--- config.mk ---
export PLATFORM = ihp-sg13g2
export DESIGN_NAME = ov7670_config_ctrl
export DESIGN_NICKNAME = d
export VERILOG_FILES = /design/src/rtl/ov7670_pkg.sv /design/src/rtl/ov7670_reg_rom.sv /design/src/rtl/ov7670_config_ctrl.sv
export SDC_FILE = /design/constraint.sdc
export NUM_CORES = 1
export LEC_CHECK = 0
export BUFFER_PORTS_ARGS = -buffer_cell sg13g2_buf_2
export CAP_MARGIN = 20
export CORE_ASPECT_RATIO = 2
export CORE_MARGIN = 24
export CORE_UTILIZATION = 49
export CTS_BUF_LIST = sg13g2_buf_8
export DETAILED_ROUTE_END_ITERATION = 8
export PLACE_DENSITY = 0.78
export SYNTH_ARGS = -nofsm -noshare
export SYNTH_HDL_FRONTEND = slang
export SYNTH_SLANG_ARGS = --single-unit
--- constraint.sdc ---
create_clock -name clk -period 1.3 [get_ports clk]
set_clock_uncertainty 0.1 [all_clocks]
set_input_delay 0.26 -clock clk [delete_from_list [all_inputs] [get_ports clk]]
set_output_delay 0.26 -clock clk [all_outputs]
set_load 0.05 [all_outputs]
--- src/rtl/ov7670_pkg.sv ---
// Shared OV7670 definitions: SCCB write address, table markers and sequencer states.
package ov7670_pkg;

  localparam logic [7:0]  OV7670_WRITE_ID = 8'h42;
  localparam logic [15:0] CFG_END         = 16'hFFFF;
  localparam logic [15:0] CFG_DELAY       = 16'hFFF0;

  typedef enum logic [2:0] {
    ST_FETCH,
    ST_DECODE,
    ST_SEND,
    ST_DELAY,
    ST_DONE
  } cfg_state_t;

endpackage

--- src/rtl/ov7670_reg_rom.sv ---
// Synchronous-read register table, one-cycle latency. TABLE_SEL 0 is the camera
// bring-up list; 1..3 are small tables used for board bring-up and regression.
module ov7670_reg_rom
  import ov7670_pkg::*;
#(
  parameter int unsigned ROM_DEPTH = 256,
  parameter int unsigned TABLE_SEL = 0,
  localparam int unsigned ADDR_W   = $clog2(ROM_DEPTH)
) (
  input  logic              clk,
  input  logic [ADDR_W-1:0] addr,
  output logic [15:0]       data
);

  function automatic logic [15:0] word_at(input int unsigned a);
    logic [15:0] w;
    w = CFG_END;
    case (TABLE_SEL)
      1: case (a)
           0:       w = 16'h1280;
           1:       w = 16'h1204;
           default: w = CFG_END;
         endcase
      2: case (a)
           0:       w = 16'h1280;
           1:       w = CFG_DELAY;
           2:       w = 16'h1100;
           default: w = CFG_END;
         endcase
      3: case (a)
           0:       w = 16'h1280;
           1:       w = 16'h1204;
           2:       w = 16'h1100;
           default: w = 16'h1300;
         endcase
      default: case (a)
           0:       w = 16'h1280;  // COM7 soft reset, needs the following pause
           1:       w = CFG_DELAY;
           2:       w = 16'h1204;
           3:       w = 16'h1100;
           4:       w = 16'h0C00;
           5:       w = 16'h3E00;
           6:       w = 16'h8C00;
           7:       w = 16'h0400;
           8:       w = 16'h40D0;
           9:       w = 16'h3A04;
           10:      w = 16'h1418;
           11:      w = 16'h4FB3;
           12:      w = 16'h50B3;
           13:      w = 16'h5100;
           14:      w = 16'h523D;
           15:      w = 16'h53A7;
           16:      w = 16'h54E4;
           17:      w = 16'h589E;
           18:      w = 16'h3DC0;
           19:      w = 16'h1714;
           20:      w = 16'h1802;
           21:      w = 16'h3280;
           22:      w = 16'h1903;
           23:      w = 16'h1A7B;
           24:      w = 16'h030A;
           25:      w = 16'h0F41;
           26:      w = 16'h1E00;
           27:      w = 16'h330B;
           28:      w = 16'h3C78;
           29:      w = 16'h6900;
           30:      w = 16'h7400;
           31:      w = 16'hB084;
           32:      w = 16'hB10C;
           33:      w = 16'hB20E;
           34:      w = 16'hB380;
           default: w = CFG_END;
         endcase
    endcase
    return w;
  endfunction

  always_ff @(posedge clk) begin
    data <= word_at(32'(addr));
  end

endmodule

--- src/rtl/ov7670_config_ctrl.sv ---
// OV7670 configuration sequencer: walks the register table, hands each write to
// the SCCB sender via send/taken, honours table pauses and flags completion.
module ov7670_config_ctrl
  import ov7670_pkg::*;
#(
  parameter int unsigned ROM_DEPTH    = 256,
  parameter int unsigned DELAY_CYCLES = 25000,
  parameter logic [7:0]  CAM_ID       = OV7670_WRITE_ID,
  parameter int unsigned TABLE_SEL    = 0,
  localparam int unsigned ADDR_W      = $clog2(ROM_DEPTH)
) (
  input  logic              clk,
  input  logic              reset,
  input  logic              resend,
  input  logic              taken,
  output logic              send,
  output logic [7:0]        id,
  output logic [7:0]        register,
  output logic [7:0]        value,
  output logic              config_done,
  output logic [ADDR_W-1:0] entry_idx
);

  localparam int unsigned CNT_W = ($clog2(DELAY_CYCLES) > 16) ? $clog2(DELAY_CYCLES) : 16;
  localparam logic [ADDR_W-1:0] LAST_ADDR  = ADDR_W'(ROM_DEPTH - 1);
  localparam logic [CNT_W-1:0]  DELAY_LOAD = CNT_W'(DELAY_CYCLES - 1);

  cfg_state_t        state_q, state_d;
  logic [ADDR_W-1:0] addr_q, addr_d;
  logic [CNT_W-1:0]  cnt_q, cnt_d;
  logic              send_q, send_d;
  logic [7:0]        reg_q, reg_d;
  logic [7:0]        val_q, val_d;
  logic              done_q, done_d;
  logic              advance;
  logic [15:0]       rom_data;

  ov7670_reg_rom #(
    .ROM_DEPTH (ROM_DEPTH),
    .TABLE_SEL (TABLE_SEL)
  ) u_rom (
    .clk  (clk),
    .addr (addr_q),
    .data (rom_data)
  );

  always_ff @(posedge clk or posedge reset) begin
    if (reset) begin
      state_q <= ST_FETCH;
      addr_q  <= '0;
      cnt_q   <= '0;
      send_q  <= 1'b0;
      reg_q   <= 8'h00;
      val_q   <= 8'h00;
      done_q  <= 1'b0;
    end else begin
      state_q <= state_d;
      addr_q  <= addr_d;
      cnt_q   <= cnt_d;
      send_q  <= send_d;
      reg_q   <= reg_d;
      val_q   <= val_d;
      done_q  <= done_d;
    end
  end

  // Next-state and next-output logic; every output is the registered copy.
  always_comb begin
    state_d = state_q;
    addr_d  = addr_q;
    cnt_d   = cnt_q;
    send_d  = send_q;
    reg_d   = reg_q;
    val_d   = val_q;
    done_d  = done_q;
    advance = 1'b0;

    case (state_q)
      ST_FETCH: state_d = ST_DECODE;
      ST_DECODE: begin
        if (rom_data == CFG_END) begin
          state_d = ST_DONE;
          done_d  = 1'b1;
        end else if (rom_data == CFG_DELAY) begin
          cnt_d   = DELAY_LOAD;
          state_d = ST_DELAY;
        end else begin
          reg_d   = rom_data[15:8];
          val_d   = rom_data[7:0];
          send_d  = 1'b1;
          state_d = ST_SEND;
        end
      end
      ST_SEND: begin
        if (taken) begin
          send_d  = 1'b0;
          advance = 1'b1;
        end
      end
      ST_DELAY: begin
        if (cnt_q == '0) begin
          advance = 1'b1;
        end else begin
          cnt_d = cnt_q - CNT_W'(1);
        end
      end
      ST_DONE: begin
        send_d = 1'b0;
        if (resend) begin
          addr_d  = '0;
          done_d  = 1'b0;
          state_d = ST_FETCH;
        end
      end
      default: state_d = ST_FETCH;
    endcase

    // A table without an END marker stops at its last entry rather than replaying.
    if (advance) begin
      if (addr_q == LAST_ADDR) begin
        state_d = ST_DONE;
        done_d  = 1'b1;
      end else begin
        addr_d  = addr_q + ADDR_W'(1);
        state_d = ST_FETCH;
      end
    end
  end

  assign send        = send_q;
  assign id          = CAM_ID;
  assign register    = reg_q;
  assign value       = val_q;
  assign config_done = done_q;
  assign entry_idx   = addr_q;

endmodule

==> impl_metrics.tcl, run 1 <==
set metrics [dict create \
    yosysSeqAreaShare_pct 46.4 \
    crit_fanout 8 \
    clk_pin_slew_ps 30 \
    rsz0062_at_grt "yes" \
    routabilityCongestion 0.478 \
    dp_cells 534 \
    timing.rr.end "cnt_q[12]$_DFFE_PP0P_" \
    slew_viol_final 0 \
    coreArea_um2 12800 \
    relSlewSlack_pct 90.7 \
    leakage_nw 339 \
    dp_hpwl_mm 11.7 \
    antenna_found_initial 0 \
    io_buffers 29 \
    grt_pass1_vias 3384 \
    vdd.ir_drop.worst_v 0.00761 \
    syn_to_final_growth_pct 26.5 \
    ys_seq_elements 61 \
    clock-sinks 61 \
    startpoint_type "flip-flop" \
    hold_path_class "in2reg" \
    start_util_pct 50.3 \
    routed_wl_mm 15.0 \
    grt_pass1_wl_mm 22.5 \
    timing.final.crit_share_pct 106 \
    ys_types 34 \
    status "finished, violations left" \
    via_per_inst 6.63 \
    final-instance-count-excl-fill 582 \
    worstSetupPathType "reg2reg" \
    fillers 661 \
    drive_above_1_share_pct 17.7 \
    period_needed_ps 1380 \
    violations "fanout limit, setup timing" \
    grt_use_total_pct 7.53 \
    cts-root-buf "buf_8" \
    drc 0 \
    die_w_um 129 \
    drt-initial-drc-count 414 \
    synth_area_per_cell_um2 15.4 \
    clockBufferDepth 2 \
    rrSetupSlack_ps -80 \
    setup_viol 15 \
    cts_hold_buf 0 \
    io_pins 38 \
    wl_per_cell_um 25.9 \
    syn-instance-count 417 \
    grt_overflow 0 \
    final-seq-area_um2 3000 \
    antenna_left 0 \
    cts_buffers 17 \
    final_net_count 573 \
    syn_area_um2 6440 \
    ctsHtreeMaxLevel 4 \
    tightest_slew_ps 234 \
    final_common_cell "buf_1" \
    worstSkewPairLatency_ps 230 \
    yosys_warnings 1 \
    worst_slack_ps -84.4 \
    drtPass1Iterations 4 \
    hold_end "state_q[2]$_DFFE_PP0P_" \
    grt_start_max_net_pins 17 \
    dieHeight_um 210 \
    multi_input_area_um2 3150 \
    hold_violations 0 \
    r2r_start "u_rom.data[1]$_SDFF_PN1_" \
    worst_r2r_path_depth 6 \
    layout_common_cells "buf_1 (87), o21ai_1 (55), dfrbpq_1 (52)" \
    cap_violations 0 \
    tritoncts "done" \
    hold_path_depth 4 \
    setup_tns_ps -603 \
    drv_fanout 1 \
    antenna_cells 0 \
    rows 42 \
    endpoint_kind "flip-flop" \
    vias 3858 \
    dieArea_um2 27100 \
    hp-start "resend" \
    p_per_area_nw_per_um2 1180 \
    finalPower_mw 9.62 \
    n_tap_cell 0 \
    worstPathRequired_ps 1310 \
    clock.fmax_ghz 0.722 \
    crit_arrival_ps 1390 \
]
==> state kept, by name, summed over array words and instances (netlist names) <==
signal       cells
cnt_q           16
u_rom.data      16
entry_idx        8
register         8
value            8
state_q          3
config_done      1
send             1
==> per-stage QoR <==
stage / hold WS, ps / cell area (um^2) / util (%) / setup WS, ps
after global placement: 180 / 7410 / 57.9 / -21.5
after global routing: 183 / 8150 / 63.6 / -167
after CTS: 170 / 7990 / 62.4 / -6.59
after floorplan: 165 / 6620 / - / -12.0
after detailed placement: 179 / 7410 / 57.9 / -82.5
final: 177 / 8150 / 63.6 / -84.4
==> final cells by class <==
type | instances | share of cell area (%)
Multi-Input combinational cell | 302 | 38.7
Clock buffer | 17 | 4.92
Timing Repair Buffer | 143 | 15.0
Clock inverter | 15 | 1.00
Inverter | 20 | 1.36
Sequential cell | 61 | 36.9
Tie cell | 24 | 2.14
==> report_power, final <==
group	total [mW]	switching, mW	internal [mW]
sequential	3.71	0.318	3.39
clock	1.55	0.570	0.983
combinational	4.36	2.68	1.68
total	9.62	3.57	6.05
==> worst max-delay path by stage <==
stage / endpoint / from / slack [ps]
after floorplan: entry_idx[1]$_DFF_PP0_ / entry_idx[2]$_DFF_PP0_ / -10
after global placement: cnt_q[9]$_DFFE_PP0P_ / u_rom.data[12]$_SDFF_PP1_ / -20
after detailed placement: cnt_q[9]$_DFFE_PP0P_ / u_rom.data[13]$_SDFF_PP1_ / -80
after CTS: cnt_q[9]$_DFFE_PP0P_ / u_rom.data[1]$_SDFF_PN1_ / -7
after global routing: cnt_q[12]$_DFFE_PP0P_ / u_rom.data[0]$_SDFF_PN1_ / -170
final: cnt_q[12]$_DFFE_PP0P_ / u_rom.data[1]$_SDFF_PN1_ / -80
==> worst max-delay path, stage by stage (launching register included) <==
cell and delay [ps]:
dfrbpq_1 180, or4_1 240, or4_1 190, o21ai_1 180
buf_4 190, o21ai_1 70, a21o_1 120
==> per-layer routing <==
metal / up-vias / GRT usage (%) / wire [um]
Metal5: - / 0 / 6
Metal4: 4 / 1.27 / 1850
Metal3: 261 / 7.84 / 4570
Metal2: 1766 / 22.6 / 8620
Metal1: 1827 / - / -
==> timing repair <==
item | 4_1_cts | 5_1_grt
endpoints found under the setup margin | 21 | 49
gates resized for setup | 11 | 22
endpoints found under the hold margin | 0 | 0
pin swaps | 11 | 19
setup buffers | 8 | 8
==> Yosys cell counts, drive strengths merged <==
master,n,area [um^2]
and4,1,14.5
tiehi,1,7.26
xor2,2,29.0
nor3,19,172
o21ai,55,499
a21oi,26,241
a22oi,13,141
xnor2,2,29.0
nor4,6,87.1
nand3b,5,63.5
a21o,12,152
tielo,1,7.26
a221oi,7,102
nand2,24,174
or2,5,47.2
mux2,20,363
nand2b,8,72.6
inv,20,109
nor2b,12,109
nand3,21,191
and3,3,38.1
or4,4,58.1
or3,4,50.8
buf,32,256
nand4,9,98.0
dfrbpq,61,2990
and2,9,81.6
nor2,35,258
==> kinds of logic after synthesis <==
group	count (synthesis)	synth area share, %
XOR/XNOR	4	0.902
AO/OA/AOI/OAI	113	17.6
flip-flops	61	46.4
multiplexers	20	5.64
AND/OR/NAND/NOR	165	23.5
buffers and inverters	52	5.66
other	2	0.225
No activity file was read; power rests on OpenSTA's default activity.
==> inputs of run 2 (changes only) <==
--- a/config.mk
+++ b/config.mk
@@ -10,8 +10,8 @@
 export CORE_ASPECT_RATIO = 2
 export CORE_MARGIN = 24
-export CORE_UTILIZATION = 49
+export CORE_UTILIZATION = 55
 export CTS_BUF_LIST = sg13g2_buf_8
 export DETAILED_ROUTE_END_ITERATION = 8
-export PLACE_DENSITY = 0.78
+export PLACE_DENSITY = 0.86
 export SYNTH_ARGS = -nofsm -noshare
 export SYNTH_HDL_FRONTEND = slang
==> constraint.sdc (replaced) <==
create_clock -name clk -period 1.3 [get_ports clk]
set_clock_uncertainty 0.1 [all_clocks]
set_input_delay 0.26 -clock clk [delete_from_list [all_inputs] [get_ports clk]]
set_output_delay 0.26 -clock clk [all_outputs]
set_load 0.1 [all_outputs]
==> run 2 against run 1 <==
The run still ends with fanout limit, setup timing unresolved. Design area rose by 0.29%. First-iteration DRC count rose by 46%. Highest routed layer unchanged. Hold slack improved by 25 ps. Combinational power rose by 15%. Maximum frequency fell by 3.5%. Non-clock buffer count rose by 4. Die area fell by 7.7%. Global-route usage rose by 0.76 points. Clock power barely moved. Register-to-register slack got worse by 50 ps. Flip-flop and latch count did not move. Largest power group unchanged.
==> impl_metrics.tcl, run 2 (same netlist as run 1, synthesis figures left out) <==
set metrics [dict create \
    die_w_um 125 \
    routabilityCongestion 0.522 \
    status "finished, violations left" \
    endpoint_kind "flip-flop" \
    dr.max_layer_used "Metal5" \
    final-instance-count-excl-fill 584 \
    clock-sinks 61 \
    cpPeakStageDelay_ps 220 \
    drtPass1Iterations 5 \
    wl_per_cell_um 28.2 \
    setup_tns_ps -1780 \
    fin_util_pct 72.6 \
    dp_hpwl_mm 11.7 \
    dieArea_um2 25000 \
    rsz0062_at_grt "yes" \
    drt-initial-drc-count 603 \
    drc 0 \
    crit_arrival_ps 1440 \
    cts_hold_buf 0 \
    crit_fanout 4 \
    route.layer.metal2.wl_mm 8.62 \
    period_needed_ps 1430 \
    worstSkewPairLatency_ps 230 \
    dieHeight_um 201 \
    fillers 463 \
    dp_cells 531 \
    worstPathRequired_ps 1310 \
    final_common_cell "buf_1" \
    io_buffers 29 \
    hold_violations 0 \
    worst_slack_ps -134 \
    grt_pass1_vias 3343 \
    clock.fmax_ghz 0.697 \
    antenna_cells 0 \
    vdd.ir_drop.worst_v 0.00920 \
    vias 4028 \
    cap_violations 0 \
    start_util_pct 57.2 \
    p_per_area_nw_per_um2 1270 \
    tritoncts "done" \
    cts-root-buf "buf_8" \
    grt_start_max_net_pins 17 \
    ctsHtreeMaxLevel 4 \
    path_buf_inv 2 \
    crit_path_top_delay_cell "or4_1" \
    multi_input_area_um2 3170 \
    dr_wl_metal4_mm 2.59 \
    setup_viol 26 \
    cts_buffers 17 \
    grt_use_total_pct 8.29 \
    final_net_count 577 \
    drive_above_1_share_pct 19.3 \
    tightest_slew_ps 315 \
    antenna_left 0 \
    final-seq-area_um2 3020 \
    timing.final.crit_share_pct 110 \
    crit_chain "or4_1 -> buf_2 -> buf_1 -> nor3_1 -> a21oi_1 -> and3_1 -> mux2_1" \
    antenna_found_initial 0 \
    routed_wl_mm 16.5 \
    clockBufferDepth 2 \
    slew_viol_final 0 \
    coreArea_um2 11300 \
    io_pins 38 \
    drv_fanout 1 \
    grt_pass1_wl_mm 22.9 \
    hold_path_class "in2async" \
    relSlewSlack_pct 87.4 \
    via_per_inst 6.90 \
    path_delay_family "simple AND/OR/NAND/NOR gates" \
    layout_common_cells "buf_1 (92), o21ai_1 (55), buf_2 (50)" \
    metal3_length_mm 5.23 \
    worstSetupPathType "reg2reg" \
    rrSetupSlack_ps -130 \
    leakage_nw 257 \
    startpoint_type "flip-flop" \
    n_tap_cell 0 \
    largestRegisters "cnt_q x16, u_rom.data x16" \
    violations "fanout limit, setup timing" \
    syn_to_final_growth_pct 26.9 \
    grt_overflow 0 \
    rows 39 \
    clk_pin_slew_ps 40 \
]
## run 2: cell types whose count changed in the layout (fill, tap and decap cells not counted), moves of 2 or more
cell	before	now
buf_4	5	1
nand2_2	3	5
dfrbpq_2	9	17
buf_1	87	92
nand2_1	21	19
inv_1	34	32
buf_2	47	50
dfrbpq_1	52	44
## run 2: path summary, 6_finish.rpt
kind,depth (start not counted),startpoint,endpoint
max,7,cnt_q[0]$_DFFE_PP0P_,cnt_q[7]$_DFFE_PP0P_
min,2,reset,send$_DFFE_PP0P_
max reg2reg,7,cnt_q[0]$_DFFE_PP0P_,cnt_q[7]$_DFFE_PP0P_
min reg2reg,1,u_rom.data[13]$_SDFF_PP1_,register[5]$_DFFE_PP0P_
max in group asynchronous,3,reset,entry_idx[3]$_DFF_PP0_
min in group clk,4,resend,state_q[2]$_DFFE_PP0P_
## run 2: per-layer routing
metal	vias to the layer above	GRT usage [%]
Metal5	-	0
Metal4	6	0.775
Metal3	361	8.68
Metal2	1831	26.2
Metal1	1830	-
## run 2: cell type report
class | instances | share of cell area, %
tie cells | 24 | 2.13
inverters | 20 | 1.35
multi-input cells | 302 | 38.7
flip-flops and latches | 61 | 36.9
clock inverters | 13 | 0.866
clock buffers | 17 | 4.91
repair buffers | 147 | 15.1
## run 2: report_power, final
part / internal [mW] / switching (mW)
Sequential: 3.41 / 0.387
Clock: 0.979 / 0.571
Combinational: 1.69 / 3.31
## run 2: timing repair
action | 4_1_cts | 5_1_grt
gates cloned | 0 | 0
setup buffers | 7 | 17
pin swaps | 19 | 20
gates resized for setup | 19 | 23
setup endpoints to repair | 25 | 46
## run 2: worst register-to-register path: stages (launching register included)
cell,delay [ps]
dfrbpq_2,190
or4_1,220
buf_2,90
buf_1,70
nor3_1,200
a21oi_1,160
and3_1,140
mux2_1,140
## run 2: per-stage QoR
stage	hold WS, ps	total power [mW]	setup slack [ps]	cell area (um^2)
after global routing	204	10.8	-226	8170
final	202	10.4	-134	8170
after CTS	197	9.97	-46.3	7960
after floorplan	165	7.03	-98.8	6630
after global placement	178	8.17	-0.480	7360
after detailed placement	190	8.34	-72.6	7360
==> inputs of run 3 (changes only) <==
--- a/constraint.sdc
+++ b/constraint.sdc
@@ -3,3 +3,3 @@
 set_input_delay 0.26 -clock clk [delete_from_list [all_inputs] [get_ports clk]]
 set_output_delay 0.26 -clock clk [all_outputs]
-set_load 0.1 [all_outputs]
+set_load 0.005 [all_outputs]
==> run 3 against run 2 <==
The flow still finishes with violations (fanout limit, setup timing). Largest cell class unchanged. Flip-flop and latch count unchanged. Largest power group unchanged. Via count up 4.6%. Register-to-register slack about the same. Critical path depth down 1. Core utilization up 1.8 points. Maximum frequency up 0.86%. Clock power about the same. Sequential share of layout area down 1.1 points. Critical endpoint is now cnt_q[14]$_DFFE_PP0P_. Critical path type unchanged. Power down 8.5%.
==> impl_metrics.tcl, run 3 (same netlist as run 1, synthesis figures left out) <==
set metrics [dict create \
    status "finished, violations left" \
    violations "fanout limit, setup timing" \
    layout_common_cells "buf_1 (87), buf_2 (58), o21ai_1 (55)" \
    drtPass1Iterations 4 \
    metal3_length_mm 5.39 \
    vias 4213 \
    crit_fanout 3 \
    ctsHtreeMaxLevel 4 \
    cts-root-buf "buf_8" \
    route.layer.metal2.wl_mm 8.88 \
    drc 0 \
    routed_wl_mm 17.3 \
    grt_overflow 0 \
    multi_input_area_um2 3210 \
    drive_above_1_share_pct 21.8 \
    via_per_inst 7.06 \
    coreArea_um2 11300 \
    timing.final.crit_share_pct 109 \
    antenna_left 0 \
    dr.max_layer_used "Metal5" \
    vdd.ir_drop.worst_v 0.0160 \
    dieArea_um2 25000 \
    clock.fmax_ghz 0.703 \
    tightest_slew_ps 256 \
    placed_area_um2 7480 \
    period_needed_ps 1420 \
    hold_ws_ps 194 \
    hold_violations 0 \
    slew_viol_final 0 \
    crit_arrival_ps 1420 \
    die_w_um 125 \
    final_net_count 588 \
    antenna_found_initial 0 \
    final-seq-area_um2 3000 \
    wl_per_cell_um 28.9 \
    worstPathRequired_ps 1300 \
    leakage_nw 251 \
    rsz0062_at_grt "yes" \
    final_common_cell "buf_1" \
    grt_pass1_vias 3642 \
    rows 39 \
    io_buffers 29 \
    stdcell_area_um2 8380 \
    antenna_cells 0 \
    worst_slack_ps -122 \
    grt_pass1_wl_mm 25.0 \
    dp_hpwl_mm 11.6 \
    finalPower_mw 9.47 \
    endpoint_kind "flip-flop" \
    largestRegisters "cnt_q x16, u_rom.data x16" \
    setup_tns_ps -1280 \
    relSlewSlack_pct 89.8 \
    dieHeight_um 201 \
    hold_path_class "in2async" \
    drv_fanout 1 \
    io_pins 38 \
    n_tap_cell 0 \
    grt_start_max_net_pins 17 \
    dr_wl_metal4_mm 3.01 \
    worstSkewPairLatency_ps 230 \
    setup_viol 35 \
    worstSetupPathType "reg2reg" \
    dp_cells 538 \
    clk_pin_slew_ps 30 \
    start_util_pct 57.2 \
    cap_violations 0 \
    tritoncts "done" \
    final-instance-count-excl-fill 597 \
    fillers 436 \
    cts_buffers 17 \
    startpoint_type "flip-flop" \
    grt_use_total_pct 9.11 \
    clockBufferDepth 2 \
    syn_to_final_growth_pct 30.1 \
    p_per_area_nw_per_um2 1130 \
    routabilityCongestion 0.520 \
    clock-sinks 61 \
    drt-initial-drc-count 458 \
]
## run 3: cell types whose count changed in the layout (fill, tap and decap cells not counted), sizes merged
cell,change
buf,+11
inv,+2
## run 3: worst max-delay path: stages, from the launching register on
cell and delay (ps):
dfrbpq_2 200, nor4_2 250, nand4_1 230, buf_1 130, nor4_2 170, a22oi_1 150
nand2_2 70
## run 3: repair_timing
item,4_1_cts,5_1_grt
gates resized for setup,13,39
setup buffers,12,17
endpoints found under the setup margin,21,55
pin swaps,13,27
hold endpoints to repair,0,0
hold buffers,0,0
## run 3: per-stage QoR
stage                     worst slack (ps)  utilization, %
after global routing                  -225            74.5
after floorplan                       1.07               -
final                                 -122            74.5
after detailed placement             -81.5            66.4
after global placement               -25.1            66.4
after CTS                            -23.5            72.2
## run 3: final timing paths
path                                       startpoint                      to  slack [ps]  cells after the start
worst min-delay path                            reset        send$_DFFE_PP0P_         190                      2
worst max register to register   cnt_q[2]$_DFFE_PP0P_   cnt_q[14]$_DFFE_PP0P_        -120                      6
worst max-delay path             cnt_q[2]$_DFFE_PP0P_   cnt_q[14]$_DFFE_PP0P_        -120                      6
max in group asynchronous                       reset  state_q[0]$_DFFE_PP0P_         590                      3
min in group clk                               resend  state_q[2]$_DFFE_PP0P_         200                      4
worst min register to register  config_done$_DFF_PP0_   config_done$_DFF_PP0_         200                      2
## run 3: power breakdown
group,internal (mW),switching [mW]
sequential,3.39,0.326
clock,0.984,0.587
combinational,1.81,2.38
## run 3: final cells by class
| cell class | instances | area share (%) |
|---|---|---|
| tie | 24 | 2.08 |
| sequential | 61 | 35.8 |
| clock inverter | 15 | 0.975 |
| multi-input combinational | 302 | 38.4 |
| clock buffer | 17 | 4.79 |
| inverter | 20 | 1.34 |
| timing repair buffer | 158 | 16.6 |
## run 3: layer usage
metal	vias up	track usage, %
Metal1	1855	-
Metal2	1950	28.2
Metal3	406	9.03
Metal4	2	2.10
Metal5	-	0
